==> src/rtl/decimal_entry.sv <==
`timescale 1ns/1ps
`default_nettype none
// +==========================================================================+
// | decimal_entry: debounced key entry of a decimal number into a binary reg |
// | Rev 1.0                                                                  |
// +==========================================================================+
module decimal_entry #(
  parameter int DIGITS          = 4,
  parameter int DEBOUNCE_CYCLES = 500000
) (
  input  logic        iClk_50,
  input  logic        nRst,
  input  logic [3:0]  iDigit,
  input  logic        nKeyEnter,
  input  logic        nKeyDone,
  input  logic        nKeyClear,
  output logic [31:0] oEntry,
  output logic [2:0]  oCount,
  output logic [31:0] oNum,
  output logic        oValid,
  output logic        oErr
);

  localparam int              CNT_W   = (DEBOUNCE_CYCLES > 1) ? $clog2(DEBOUNCE_CYCLES) : 1;
  localparam logic [CNT_W-1:0] DB_MAX = CNT_W'(DEBOUNCE_CYCLES - 1);
  localparam logic [2:0]      LAST_AT = 3'(DIGITS - 1);

  localparam logic [1:0] S_IDLE  = 2'd0;
  localparam logic [1:0] S_ENTRY = 2'd1;
  localparam logic [1:0] S_FULL  = 2'd2;

  // Key bit order: [0]=enter, [1]=done, [2]=clear
  logic [2:0] key_raw;
  logic [2:0] key_s1_q, key_s2_q;
  logic [3:0] digit_s1_q, digit_s2_q;
  logic [2:0] key_ev;

  assign key_raw = {nKeyClear, nKeyDone, nKeyEnter};

  always_ff @(posedge iClk_50 or negedge nRst) begin
    if (!nRst) begin
      key_s1_q   <= 3'b111;
      key_s2_q   <= 3'b111;
      digit_s1_q <= 4'd0;
      digit_s2_q <= 4'd0;
    end else begin
      key_s1_q   <= key_raw;
      key_s2_q   <= key_s1_q;
      digit_s1_q <= iDigit;
      digit_s2_q <= digit_s1_q;
    end
  end

  for (genvar k = 0; k < 3; k++) begin : g_debounce
    logic [CNT_W-1:0] cnt_d, cnt_q;
    logic             level_d, level_q, level_prev_q;

    always_comb begin
      cnt_d   = '0;
      level_d = level_q;
      if (key_s2_q[k] != level_q) begin
        if (cnt_q == DB_MAX) level_d = key_s2_q[k];
        else                 cnt_d   = cnt_q + 1'b1;
      end
    end

    always_ff @(posedge iClk_50 or negedge nRst) begin
      if (!nRst) begin
        cnt_q        <= '0;
        level_q      <= 1'b1;
        level_prev_q <= 1'b1;
      end else begin
        cnt_q        <= cnt_d;
        level_q      <= level_d;
        level_prev_q <= level_q;
      end
    end

    // Press only: a debounced high-to-low step, one cycle wide.
    assign key_ev[k] = level_prev_q & ~level_q;
  end

  logic [1:0]  state_d, state_q;
  logic [31:0] entry_d, entry_q;
  logic [2:0]  count_d, count_q;
  logic [31:0] num_d, num_q;
  logic        valid_d, valid_q;
  logic        err_d, err_q;

  logic        ev_enter, ev_done, ev_clear;
  logic        digit_ok, accept;
  logic [31:0] entry_x10;

  assign ev_enter  = key_ev[0];
  assign ev_done   = key_ev[1];
  assign ev_clear  = key_ev[2];
  assign digit_ok  = (digit_s2_q <= 4'd9);
  assign accept    = ev_enter & ~ev_done & ~ev_clear & digit_ok & (state_q != S_FULL);
  assign entry_x10 = {entry_q[28:0], 3'b000} + {entry_q[30:0], 1'b0};

  always_ff @(posedge iClk_50 or negedge nRst) begin
    if (!nRst) state_q <= S_IDLE;
    else       state_q <= state_d;
  end

  always_comb begin
    state_d = state_q;
    if (ev_clear || ev_done) state_d = S_IDLE;
    else if (accept)         state_d = (count_q == LAST_AT) ? S_FULL : S_ENTRY;
  end

  // Priority clear > done > enter; the losers are simply dropped.
  always_comb begin
    entry_d = entry_q;
    count_d = count_q;
    num_d   = num_q;
    valid_d = 1'b0;
    err_d   = 1'b0;
    if (ev_clear) begin
      entry_d = '0;
      count_d = '0;
    end else if (ev_done) begin
      num_d   = entry_q;
      valid_d = 1'b1;
      entry_d = '0;
      count_d = '0;
    end else if (ev_enter) begin
      if (accept) begin
        entry_d = entry_x10 + {28'd0, digit_s2_q};
        count_d = count_q + 3'd1;
      end else begin
        err_d = 1'b1;
      end
    end
  end

  always_ff @(posedge iClk_50 or negedge nRst) begin
    if (!nRst) begin
      entry_q <= '0;
      count_q <= '0;
      num_q   <= '0;
      valid_q <= 1'b0;
      err_q   <= 1'b0;
    end else begin
      entry_q <= entry_d;
      count_q <= count_d;
      num_q   <= num_d;
      valid_q <= valid_d;
      err_q   <= err_d;
    end
  end

  assign oEntry = entry_q;
  assign oCount = count_q;
  assign oNum   = num_q;
  assign oValid = valid_q;
  assign oErr   = err_q;

endmodule
`default_nettype wire

==> config.mk <==
export PLATFORM = ihp-sg13g2
export DESIGN_NAME = decimal_entry
export DESIGN_NICKNAME = d
export VERILOG_FILES = /design/src/rtl/decimal_entry.sv
export SDC_FILE = /design/constraint.sdc
export NUM_CORES = 1
export LEC_CHECK = 0
export ABC_AREA = 1
export ABC_CLOCK_PERIOD_IN_PS = 3200
export BUFFER_PORTS_ARGS = -buffer_cell sg13g2_buf_2
export CORE_ASPECT_RATIO = 2
export CORE_MARGIN = 35
export CORE_UTILIZATION = 35
export CTS_BUF_LIST = sg13g2_buf_8 sg13g2_buf_16
export DETAILED_ROUTE_END_ITERATION = 16
export HOLD_SLACK_MARGIN = 0.05
export PLACE_DENSITY = 0.64
export SETUP_SLACK_MARGIN = 0.02
export SLEW_MARGIN = 0
export SYNTH_ARGS = -nofsm -noshare
export SYNTH_HDL_FRONTEND = slang
export SYNTH_SLANG_ARGS = --single-unit
export TNS_END_PERCENT = 10
==> constraint.sdc <==
create_clock -name iClk_50 -period 3.2 [get_ports iClk_50]
set_input_delay 0.32 -clock iClk_50 [delete_from_list [all_inputs] [get_ports iClk_50]]
set_output_delay 0.32 -clock iClk_50 [all_outputs]
set_load 0.03 [all_outputs]
Word-level counts from Yosys, hierarchy flattened
Cells that the tools add are included.
{ "word_totals": {"regBits": 148, "out_inout_bits": 69, "elab_cells": 78} }
{ "op_classes": {"n_reduce_logical": 9, "mux": 23, "order_cmp": 1, "bitwise": 12, "addsub": 6, "eq_ne": 8} }
{ "op_table": {"columns": ["operator", "n"], "rows": [
  ["32-bit two-way mux", 4],
  ["19-bit two-way mux", 6],
  ["19-bit by 1-bit adder with 19-bit output (second input constant)", 3],
  ["19-bit == test (second input constant)", 3],
  ["32-bit adder", 1],
  ["32-bit by 4-bit adder with 32-bit output", 1],
  ["3-bit two-way mux", 4],
  ["2-bit AND reduction", 5],
  ["1-bit bitwise AND", 7],
  ["1-bit two-way mux", 6],
  ["2-bit two-way mux", 3],
  ["3-bit nonzero test", 2],
  ["1-bit NOT", 5],
  ["4-bit <= comparator (second input constant)", 1],
  ["3-bit by 1-bit adder with 3-bit output (second input constant)", 1],
  ["3-bit by 2-bit == test with 1-bit output (second input constant)", 1],
  ["1-bit inequality test", 3],
  ["2-bit inequality test (second input constant)", 1],
  ["2-bit nonzero test", 1],
  ["1-bit logical OR", 1]
]} }

Logic depth before layout (Yosys ltp)
Gate-level depths: netlist of run 1.
{ "logic_depth": {"ltp_word": 11, "ltp_mapped": 35, "ltp_nobuf": 34} }

Least setup slack after synthesis of run 1
Ideal clock, no wire load.
{ "synth_path": {"kind": "reg-to-reg", "startpoint": "register entry_q[2], in the netlist oEntry[2]", "endpoint": "register entry_q[30], in the netlist oEntry[30]", "synth_period_minus_slack_ns": 2.453, "path_stages_with_launch": 34, "arrival_ns": 2.331, "setup_ns": 0.122, "setup_slack_ns": 0.747, "path_cell_list": "dfrbpq_1 -> buf_16 -> nor2_2 -> o21ai_1 -> xnor2_1 -> nand2_2 -> o21ai_1 -> nand3_1 -> nand2_2 -> nand3_1 -> nand2_2 -> nand2_2 -> nand2_2 -> nand2_2 -> nand2_2 -> nand2_2 -> nand2_2 -> nand2_2 -> nand2_2 -> nand2_2 -> nand2_2 -> nand3_1 -> nand2_2 -> nand3_1 -> nand2_2 -> nand2_2 -> nand2_2 -> nand2_2 -> nand2_2 -> nand2_2 -> nand2_2 -> a21oi_1 -> o21ai_1 -> nand2_2"} }
{ "synth_between": {"elab_chain_len": 6} }
{ "synth_lines": {"columns": ["element", "line_no", "source"], "rows": [
  ["start, declared", "84", "logic [31:0] entry_d, entry_q;"],
  ["start signal, assigned", "145", "entry_q <= entry_d;"],
  ["32-bit adder", "99", "assign entry_x10 = {entry_q[28:0], 3'b000} + {entry_q[30:0], 1'b0};"],
  ["32-bit by 4-bit adder with 32-bit output", "129", "entry_d = entry_x10 + {28'd0, digit_s2_q};"],
  ["32-bit two-way mux", "128", "if (accept) begin"],
  ["32-bit two-way mux", "127", "end else if (ev_enter) begin"],
  ["32-bit two-way mux", "122", "end else if (ev_done) begin"],
  ["32-bit two-way mux", "119", "if (ev_clear) begin"]
]} }
No other way between the ends. The select of a mux whose other input is x is not followed.
A chain may end at the register's enable or synchronous reset.

Final worst setup path of run 1
Ends and elaborated chain as after synthesis.

==> run_results.csv, run 1 <==
group,metric,value,unit
grt,gr-total-overflow,0,
power,pwr-share-seq,53.3,%
clocking,clock_path_buffers,3,
floorplanning,initial_core_util,35.4,%
power,power.density,293,mW/mm^2
place,dp_slack,0.635,ns
detailed_routing,ant_nets,0,
synth,synth-seq-cells,148,
timing,final.min_clock_period,2.61,ns
final_layout,antenna_cells,0,
synth,synth_area_per_cell,15.5,sq um
floorplanning,ios,78,
grt,grt_pass1_vias,6118,
detailed_routing,drt_first_pass_iters,4,
clocking,cts_tree,"done",
synth,syn-num-nets,889,
timing,drv_fanout,1,
outcome,violations,"max-fanout violations",
timing,finalSetupViolCount,0,
final_layout,drive_gt1_share,16.8,%
timing,min_period_over_period,81.7,%
setup_path,critPathArrivalTime,2.86,ns
floorplanning,fp.dieH,349,um
power,p_int,0.00402,W
clocking,clock-sinks,148,
setup_path,cp_slowest_cell,"dfrbpq_1",
floorplanning,die_w,209,um
setup_path,end_kind,"flop",
power,clockPowerShare,45.5,%
setup_path,worstPathRequired,3.45,ns
grt,grtUsageTotal,4.92,%
clocking,cts_resized,0,
timing,tightest_slew,0.254,ns
power,comb_power_share,1.2,%
floorplanning,coreArea,0.0384,sq mm
clocking,clock_latency,0.38,ns
synth,yosys_warnings,1,
place,dpl.hpwl,21.1,mm
setup_path,max_stage_delay,0.27,ns
timing,relSlewSlack,89.9,%
detailed_routing,drc,0,
detailed_routing,drt_iter0_drc,272,
timing,fin_tns_setup,0,ns
final_layout,areaGrowthSynthToFinish,18.6,%
timing,rsz0062_at_grt,"no",
clocking,cts_buffers,49,
worst_hold_path,hp-class,"flop to flop",
clocking,h-tree-depth,5,
timing,timing.final.ws_setup,0.585,ns
timing,slew_violations,0,
synth,synth.distinct_cells,31,
detailed_routing,wl,26.7,mm
detailed_routing,via_count,6201,
final_layout,multi_input_area,0.00551,sq mm
setup_path,crit_top_cell,"nand2_2",
clocking,clkTransAtPathRegs,0.03,ns
floorplanning,die-area,0.0730,sq mm
final_layout,regArea,0.00725,sq mm
power,vdd_drop_max,0.00758,V
grt,grt_max_degree,17,
floorplanning,n_tap_cell,0,
power,netSwitchingFraction,14.9,%
power,p_sw,0.000704,W
clocking,cts_setup_buffers,0,
final_layout,instances_no_fill,1052,
setup_path,crit_type,"flop to flop",
timing,finalHoldViolations,0,
timing,skew,0.0124,ns
synth,syn-instance-count,880,
setup_path,startpoint_type,"flop",
grt,antenna_found_initial,0,
setup_path,crit_buf_inv,0,
place,dp_cells,984,
floorplanning,rows,73,
final_layout,fin_nets,1051,
place,port_buffers,77,
place,gp_congestion,0.501,
setup_path,worstPathMaxFanout,7,
setup_path,critical-path-top-delay-family,"simple AND/OR/NAND/NOR gates",
grt,grt_pass1_wl,41.4,mm
detailed_routing,vias_per_cell,5.89,
flow_run,cap_violations,0,
synth,syn_area,0.0136,sq mm
timing,max_freq,0.382,GHz
detailed_routing,wire_per_inst,25.4,um
power,power_leakage,1480,nW
synth,yosysSeqAreaShare,53.3,%
clocking,cts_root_buf,"buf_8",
outcome,outcome,"finished with violations",
final_layout,n_fill_cell,2376,
## path summary, 6_finish.rpt
kind / start / end / slack, ns / cells after the start
setup reg to reg: oEntry[2]$_DFFE_PN0P_ / oEntry[30]$_DFFE_PN0P_ / 0.59 / 32
hold reg to reg: digit_s1_q[1]$_DFF_PN0_ / digit_s2_q[1]$_DFF_PN0_ / 0.19 / 0
max in group asynchronous: nRst / g_debounce[1].level_prev_q$_DFF_PN1_ / 2.16 / 4
min in group asynchronous: nRst / oNum[1]$_DFFE_PN0P_ / 0.37 / 2
setup / recovery: oEntry[2]$_DFFE_PN0P_ / oEntry[30]$_DFFE_PN0P_ / 0.59 / 32
hold / removal: digit_s1_q[1]$_DFF_PN0_ / digit_s2_q[1]$_DFF_PN0_ / 0.19 / 0
## state kept, by name (all words and copies together) (netlist names)
name	cells
oNum	32
oValid	1
digit_s2_q	4
state_q	2
oCount	3
key_s2_q	3
digit_s1_q	4
g_debounce.cnt_q	57
g_debounce.level_q	3
g_debounce.level_prev_q	3
key_s1_q	3
oEntry	32
oErr	1
## timing repair
item                                    in CTS  in global routing
endpoints found under the hold margin        6                  1
hold buffers                                 6                  1
endpoints found under the setup margin       0                  0
## cell families (layout without fill, tap and decap cells)
group	Yosys count	in the layout	synth area share [%]
simple gates	381	381	23.5
compound gates	152	152	10.4
flops	148	148	53.3
buf+inv	138	310	6.15
xor+xnor	56	56	5.98
mux	5	5	0.667
## per-layer routing
| layer | up-vias | part of all wire, % | routed length (um) | track usage (%) |
|---|---|---|---|---|
| Metal3 | 98 | 38 | 10200 | 6.62 |
| Metal1 | 3294 | - | - | - |
| Metal2 | 2809 | 60 | 15900 | 13.8 |
| Metal5 | - | 0 | 0 | 0 |
| Metal4 | 0 | 2.2 | 599 | 0.0414 |
## stage by stage
step	total power, W	util (%)	area (sq um)	hold slack [ns]
2_1_floorplan	0.00255	-	13600	0.184
3_3_place_gp	0.00259	37.6	14400	0.185
3_5_place_dp	0.00259	37.6	14400	0.187
4_1_cts	0.00475	42.0	16100	0.0592
5_1_grt	0.00485	42.0	16100	0.185
6_report	0.00473	42.0	16100	0.193
## cell type report
type | instances | share of cell area [%]
repair buffers | 128 | 7.02
inverters | 121 | 4.14
flip-flops and latches | 148 | 44.9
multi-input cells | 594 | 34.2
clock buffers | 49 | 9.32
clock inverters | 12 | 0.405
## cell usage after synthesis, drive strengths merged
| master | number | share of area (%) |
|---|---|---|
| or2 | 1 | 0.067 |
| nand4 | 5 | 0.40 |
| xnor2 | 26 | 2.8 |
| a221oi | 1 | 0.11 |
| nor2 | 98 | 5.3 |
| nand2b | 7 | 0.55 |
| xor2 | 30 | 3.2 |
| nand3 | 20 | 1.3 |
| nand2 | 154 | 9.3 |
| and2 | 9 | 0.63 |
| a21o | 6 | 0.56 |
| buf | 17 | 1.2 |
| nor2b | 17 | 1.1 |
| o21ai | 101 | 6.7 |
| a21oi | 42 | 2.8 |
| nor4 | 7 | 0.56 |
| a22oi | 2 | 0.16 |
| dfrbpq | 148 | 53 |
| mux2 | 5 | 0.67 |
| inv | 121 | 4.9 |
| nor3 | 63 | 4.3 |
## cells in the final DEF, fill, tap and decap left out, types with 6 or more instances in the layout
cell / count
and2_1: 7
buf_16: 16
nand2_1: 113
nand3_1: 20
inv_1: 130
a21o_1: 6
buf_8: 33
dfrbpq_1: 148
nor3_1: 62
xnor2_1: 26
buf_2: 77
o21ai_1: 101
buf_1: 44
nor4_1: 7
nand2_2: 41
nor2b_1: 17
dlygate4sd3_1: 7
a21oi_1: 41
nor2_1: 97
xor2_1: 30
## power by group through the flow
stage	clock [W]	combinational, W	sequential (W)
6_report	0.00215	0.0000566	0.00252
3_3_place_gp	0	0.0000516	0.00254
3_5_place_dp	0	0.0000527	0.00254
4_1_cts	0.00217	0.0000574	0.00252
2_1_floorplan	0	0.0000138	0.00254
5_1_grt	0.00226	0.0000637	0.00252
Power figures use the tool's default switching activity.
==> run 2, diff against run 1 <==
- ABC_CLOCK_PERIOD_IN_PS: 3200 -> 2300
- PLACE_DENSITY: 0.64 -> 0.66
- clock period: 3.2 -> 2.3 ns (I/O delays scaled with it)
==> run_results.csv, run 2 (synthesis gave the netlist of run 1 again) <==
group,metric,value,unit
timing,fin_tns_setup,-1.71,ns
place,dpl.hpwl,21.1,mm
clocking,cts_tree,"done",
setup_path,end_kind,"flop",
setup_path,max_stage_delay,0.21,ns
timing,finalHoldViolations,0,
setup_path,r2r_slack,-0.43,ns
setup_path,crit_top_cell,"buf_1",
grt,antenna_found_initial,0,
clocking,cts_buffers,49,
worst_hold_path,hold_path.startpoint,"key_s1_q[2]$_DFF_PN1_",
detailed_routing,vias_per_cell,5.75,
floorplanning,n_tap_cell,0,
final_layout,drive_gt1_share,19.1,%
detailed_routing,routed-wl-metal3,10.7,mm
outcome,violations,"max-fanout violations, negative setup slack",
grt,grt_pass1_wl,43.3,mm
power,vdd_drop_max,0.00385,V
timing,relSlewSlack,90.2,%
final_layout,final_cell_mix,"buf_1 (159), dfrbpq_1 (145), inv_1 (128)",
clocking,h-tree-depth,5,
grt,grtUsageTotal,5.12,%
setup_path,startpoint_type,"flop",
setup_path,cp_slowest_cell,"dfrbpq_2",
timing,tightest_slew,0.245,ns
setup_path,crit_buf_inv,21,
detailed_routing,drt_first_pass_iters,5,
setup_path,crit_type,"flop to flop",
timing,drv_fanout,1,
clocking,clock_path_buffers,3,
timing,min_period_over_period,118,%
final_layout,regMostFlops,"g_debounce.cnt_q",
clocking,cts_root_buf,"buf_8",
clocking,clock_latency,0.37,ns
setup_path,worstPathRequired,2.55,ns
worst_hold_path,hp-class,"flop to flop",
timing,finalSetupViolCount,11,
setup_path,critical_path.startpoint,"oEntry[0]$_DFFE_PN0P_",
final_layout,areaGrowthSynthToFinish,26.7,%
place,gp_congestion,0.500,
floorplanning,ios,78,
setup_path,worstPathMaxFanout,6,
detailed_routing,drt_iter0_drc,297,
setup_path,rr_startpoint,"oEntry[0]$_DFFE_PN0P_",
floorplanning,coreArea,0.0384,sq mm
grt,grt_pass1_vias,6411,
timing,max_freq,0.367,GHz
outcome,outcome,"finished with violations",
floorplanning,initial_core_util,35.4,%
detailed_routing,via_count,6808,
detailed_routing,drc,0,
floorplanning,rows,73,
final_layout,layout_commonest_cell,"buf_1",
timing,rsz0062_at_grt,"yes",
setup_path,critical-path-top-delay-family,"buffers and inverters",
timing,timing.final.ws_setup,-0.425,ns
detailed_routing,ant_nets,0,
place,port_buffers,77,
final_layout,largest_register_ffs,57,
timing,skew,0.00915,ns
final_layout,n_fill_cell,2321,
detailed_routing,metal2Wirelength,16.6,mm
final_layout,antenna_cells,0,
detailed_routing,dr_wl_metal4,1.86,mm
detailed_routing,wl,29.1,mm
grt,gr-total-overflow,0,
clocking,clock-sinks,148,
detailed_routing,wire_per_inst,24.6,um
power,power_leakage,1420,nW
setup_path,critPathArrivalTime,2.98,ns
power,power.density,381,mW/mm^2
clocking,clkTransAtPathRegs,0.03,ns
floorplanning,fp.dieH,349,um
timing,final.min_clock_period,2.73,ns
floorplanning,die_w,209,um
place,dp_slack,-0.0279,ns
floorplanning,die-area,0.0730,sq mm
grt,grt_max_degree,17,
final_layout,fin_nets,1182,
flow_run,cap_violations,0,
timing,slew_violations,0,
-- run 2: cell count changes in the layout (fill, tap and decap cells not counted), sizes merged --
cell / change
buf: +131
-- run 2: power breakdown --
part | internal, W | switching (W) | total [W]
logic | 0.0000253 | 0.0000545 | 0.0000800
registers | 0.00350 | 0.00000676 | 0.00351
clock network | 0.00208 | 0.000910 | 0.00299
-- run 2: area by class of cell --
cell class	instances	area, sq um	share of cell area, %
Sequential cell	148	7260	42.1
Clock buffer	49	1500	8.73
Multi-Input combinational cell	594	5630	32.6
Clock inverter	12	65.3	0.379
Timing Repair Buffer	259	2110	12.3
Inverter	121	671	3.90
-- run 2: per-stage QoR --
step	hold slack (ns)	util, %	area (sq um)	cells	total power [W]
final	0.192	44.9	17200	1183	0.00658
after detailed placement	0.186	38.5	14800	1027	0.00361
after CTS	0.193	44.1	16900	1161	0.00661
after global routing	0.194	44.9	17200	1183	0.00673
after global placement	0.185	38.5	14800	1027	0.00361
after floorplan	0.184	-	13600	880	0.00355
-- run 2: worst paths after layout --
kind	endpoint	depth (start not counted)
worst max-delay path	oEntry[7]$_DFFE_PN0P_	32
worst min-delay path	key_s2_q[2]$_DFF_PN1_	0
worst max register to register	oEntry[7]$_DFFE_PN0P_	32
worst min register to register	key_s2_q[2]$_DFF_PN1_	0
max in group asynchronous	g_debounce[1].level_prev_q$_DFF_PN1_	4
min in group asynchronous	oCount[2]$_DFFE_PN0P_	2
-- run 2: timing repair --
item | in CTS | in global routing
setup buffers | 66 | 33
hold endpoints to repair | 7 | 0
pin swaps | 4 | 10
endpoints found under the setup margin | 3 | 21
gates resized for setup | 4 | 40
hold buffers | 7 | 0
-- run 2: layer usage --
layer   share of wire (%)  up-vias  track usage [%]
Metal1                  -     3563                -
Metal2                 57     3011             14.4
Metal3                 37      232             6.78
Metal4                6.4        2            0.136
Metal5             0.0034        -                0
==> run 3, diff against run 2 <==
- ABC_CLOCK_PERIOD_IN_PS: 2300 -> 2800
- PLACE_DENSITY: 0.66 -> 0.64
- clock period: 2.3 -> 2.8 ns (I/O delays scaled with it)
==> run_results.csv, run 3 (synthesis gave the netlist of run 1 again) <==
group,metric,value,unit
outcome,outcome,"finished with violations",
outcome,violations,"max-fanout violations",
setup_path,worstPathRequired,3.06,ns
floorplanning,rows,73,
clocking,cts_buffers,49,
setup_path,crit_top_cell,"nand2_2",
setup_path,cp-endpoint,"oEntry[30]$_DFFE_PN0P_",
timing,finalSetupViolCount,0,
final_layout,multi_input_area,0.00552,sq mm
timing,drv_fanout,1,
flow_run,cap_violations,0,
final_layout,n_fill_cell,2399,
final_layout,fin_nets,1057,
floorplanning,initial_core_util,35.4,%
timing,skew,0.0109,ns
setup_path,reg2regPathDepth,32,
timing,tightest_slew,0.237,ns
timing,timing.final.ws_setup,0.291,ns
setup_path,critical_path.startpoint,"oEntry[2]$_DFFE_PN0P_",
setup_path,max_stage_delay,0.23,ns
place,dp_cells,988,
timing,relSlewSlack,90.6,%
worst_hold_path,hold_path.startpoint,"key_s1_q[2]$_DFF_PN1_",
timing,slew_violations,0,
clocking,h-tree-depth,5,
place,gp_congestion,0.502,
final_layout,drive_gt1_share,17.3,%
detailed_routing,via_count,6105,
final_layout,antenna_cells,0,
final_layout,layout_commonest_cell,"dfrbpq_1",
setup_path,critPathArrivalTime,2.77,ns
setup_path,startpoint_type,"flop",
timing,finalHoldViolations,0,
setup_path,r2r_end,"oEntry[30]$_DFFE_PN0P_",
timing,hold_slack,0.189,ns
floorplanning,die_w,209,um
grt,gr-total-overflow,0,
final_layout,largest_register_ffs,57,
setup_path,crit_type,"flop to flop",
setup_path,cp_slowest_cell,"dfrbpq_2",
final_layout,instances_no_fill,1058,
timing,rsz0062_at_grt,"no",
final_layout,areaGrowthSynthToFinish,19.0,%
floorplanning,die-area,0.0730,sq mm
detailed_routing,drt_first_pass_iters,5,
timing,fin_tns_setup,0,ns
floorplanning,coreArea,0.0384,sq mm
grt,grt_pass1_wl,41.4,mm
floorplanning,n_tap_cell,0,
detailed_routing,drc,0,
clocking,cts_tree,"done",
timing,max_freq,0.399,GHz
grt,grt_pass1_vias,6110,
worst_hold_path,hp-class,"flop to flop",
place,dpl_cell_area,0.0145,sq mm
clocking,clock_latency,0.37,ns
power,power_leakage,1470,nW
grt,grtUsageTotal,4.88,%
floorplanning,ios,78,
power,vdd_drop_max,0.00359,V
final_layout,final_cell_mix,"dfrbpq_1 (144), inv_1 (130), nand2_1 (112)",
floorplanning,fp.dieH,349,um
clocking,clock_path_buffers,3,
final_layout,regMostFlops,"g_debounce.cnt_q",
setup_path,worstPathMaxFanout,7,
grt,antenna_found_initial,0,
final_layout,stdcell_area,0.0162,sq mm
timing,final.min_clock_period,2.51,ns
setup_path,rr_startpoint,"oEntry[2]$_DFFE_PN0P_",
detailed_routing,ant_nets,0,
clocking,clock-sinks,148,
timing,min_period_over_period,89.6,%
detailed_routing,vias_per_cell,5.77,
detailed_routing,wire_per_inst,25.2,um
final_layout,regArea,0.00726,sq mm
detailed_routing,drt_iter0_drc,295,
place,port_buffers,77,
grt,grt_max_degree,17,
clocking,clkTransAtPathRegs,0.03,ns
clocking,cts_root_buf,"buf_8",
place,dpl.hpwl,20.9,mm
power,power.density,334,mW/mm^2
setup_path,r2r_slack,0.29,ns
detailed_routing,wl,26.6,mm
place,dp_slack,0.265,ns
setup_path,end_kind,"flop",
run 3: layout make-up:
cell class,instances,area share (%)
Clock buffer,49,9.29
Timing Repair Buffer,134,7.27
Sequential cell,148,44.8
Clock inverter,12,0.403
Inverter,121,4.12
Multi-Input combinational cell,594,34.1
run 3: worst max-delay path, delay by kind of cell (launching register included):
family	cells	cell delay, ns
AO/OA/AOI/OAI	4	0.35
XOR/XNOR	1	0.18
flip-flops	1	0.23
AND/OR/NAND/NOR	27	1.65
run 3: repair_timing:
item                                   CTS  global route
gates resized for setup                  0             5
setup endpoints to repair                0             2
setup buffers                            0             2
endpoints found under the hold margin    7             0
hold buffers                             7             0
run 3: routing by layer:
metal / global-route usage [%] / share of wire (%) / up-vias / wire, um
Metal5: 0 / 0 / - / 0
Metal3: 6.66 / 39 / 100 / 10300
Metal2: 13.6 / 59 / 2695 / 15600
Metal4: 0 / 2.5 / 0 / 667
Metal1: - / - / 3310 / -
run 3: power breakdown:
group	internal, W	switching (W)
clock network	0.00171	0.000757
logic	0.0000206	0.0000450
registers	0.00288	0.00000555
total	0.00460	0.000808
run 3: per-stage QoR:
stage,total power (W),util (%)
after floorplan,0.00292,-
after global placement,0.00296,37.7
after detailed placement,0.00296,37.7
after CTS,0.00544,42.1
after global routing,0.00556,42.1
final,0.00541,42.1
run 3: worst min path at each step:
stage / endpoint / slack, ns / cells past startpoint
detailed placement: key_s2_q[2]$_DFF_PN1_ / 0.18 / 0
global route: key_s2_q[2]$_DFF_PN1_ / 0.19 / 0
global placement: key_s2_q[2]$_DFF_PN1_ / 0.18 / 0
floorplan: digit_s2_q[0]$_DFF_PN0_ / 0.18 / 0
finish: key_s2_q[2]$_DFF_PN1_ / 0.19 / 0
CTS: key_s2_q[2]$_DFF_PN1_ / 0.19 / 0
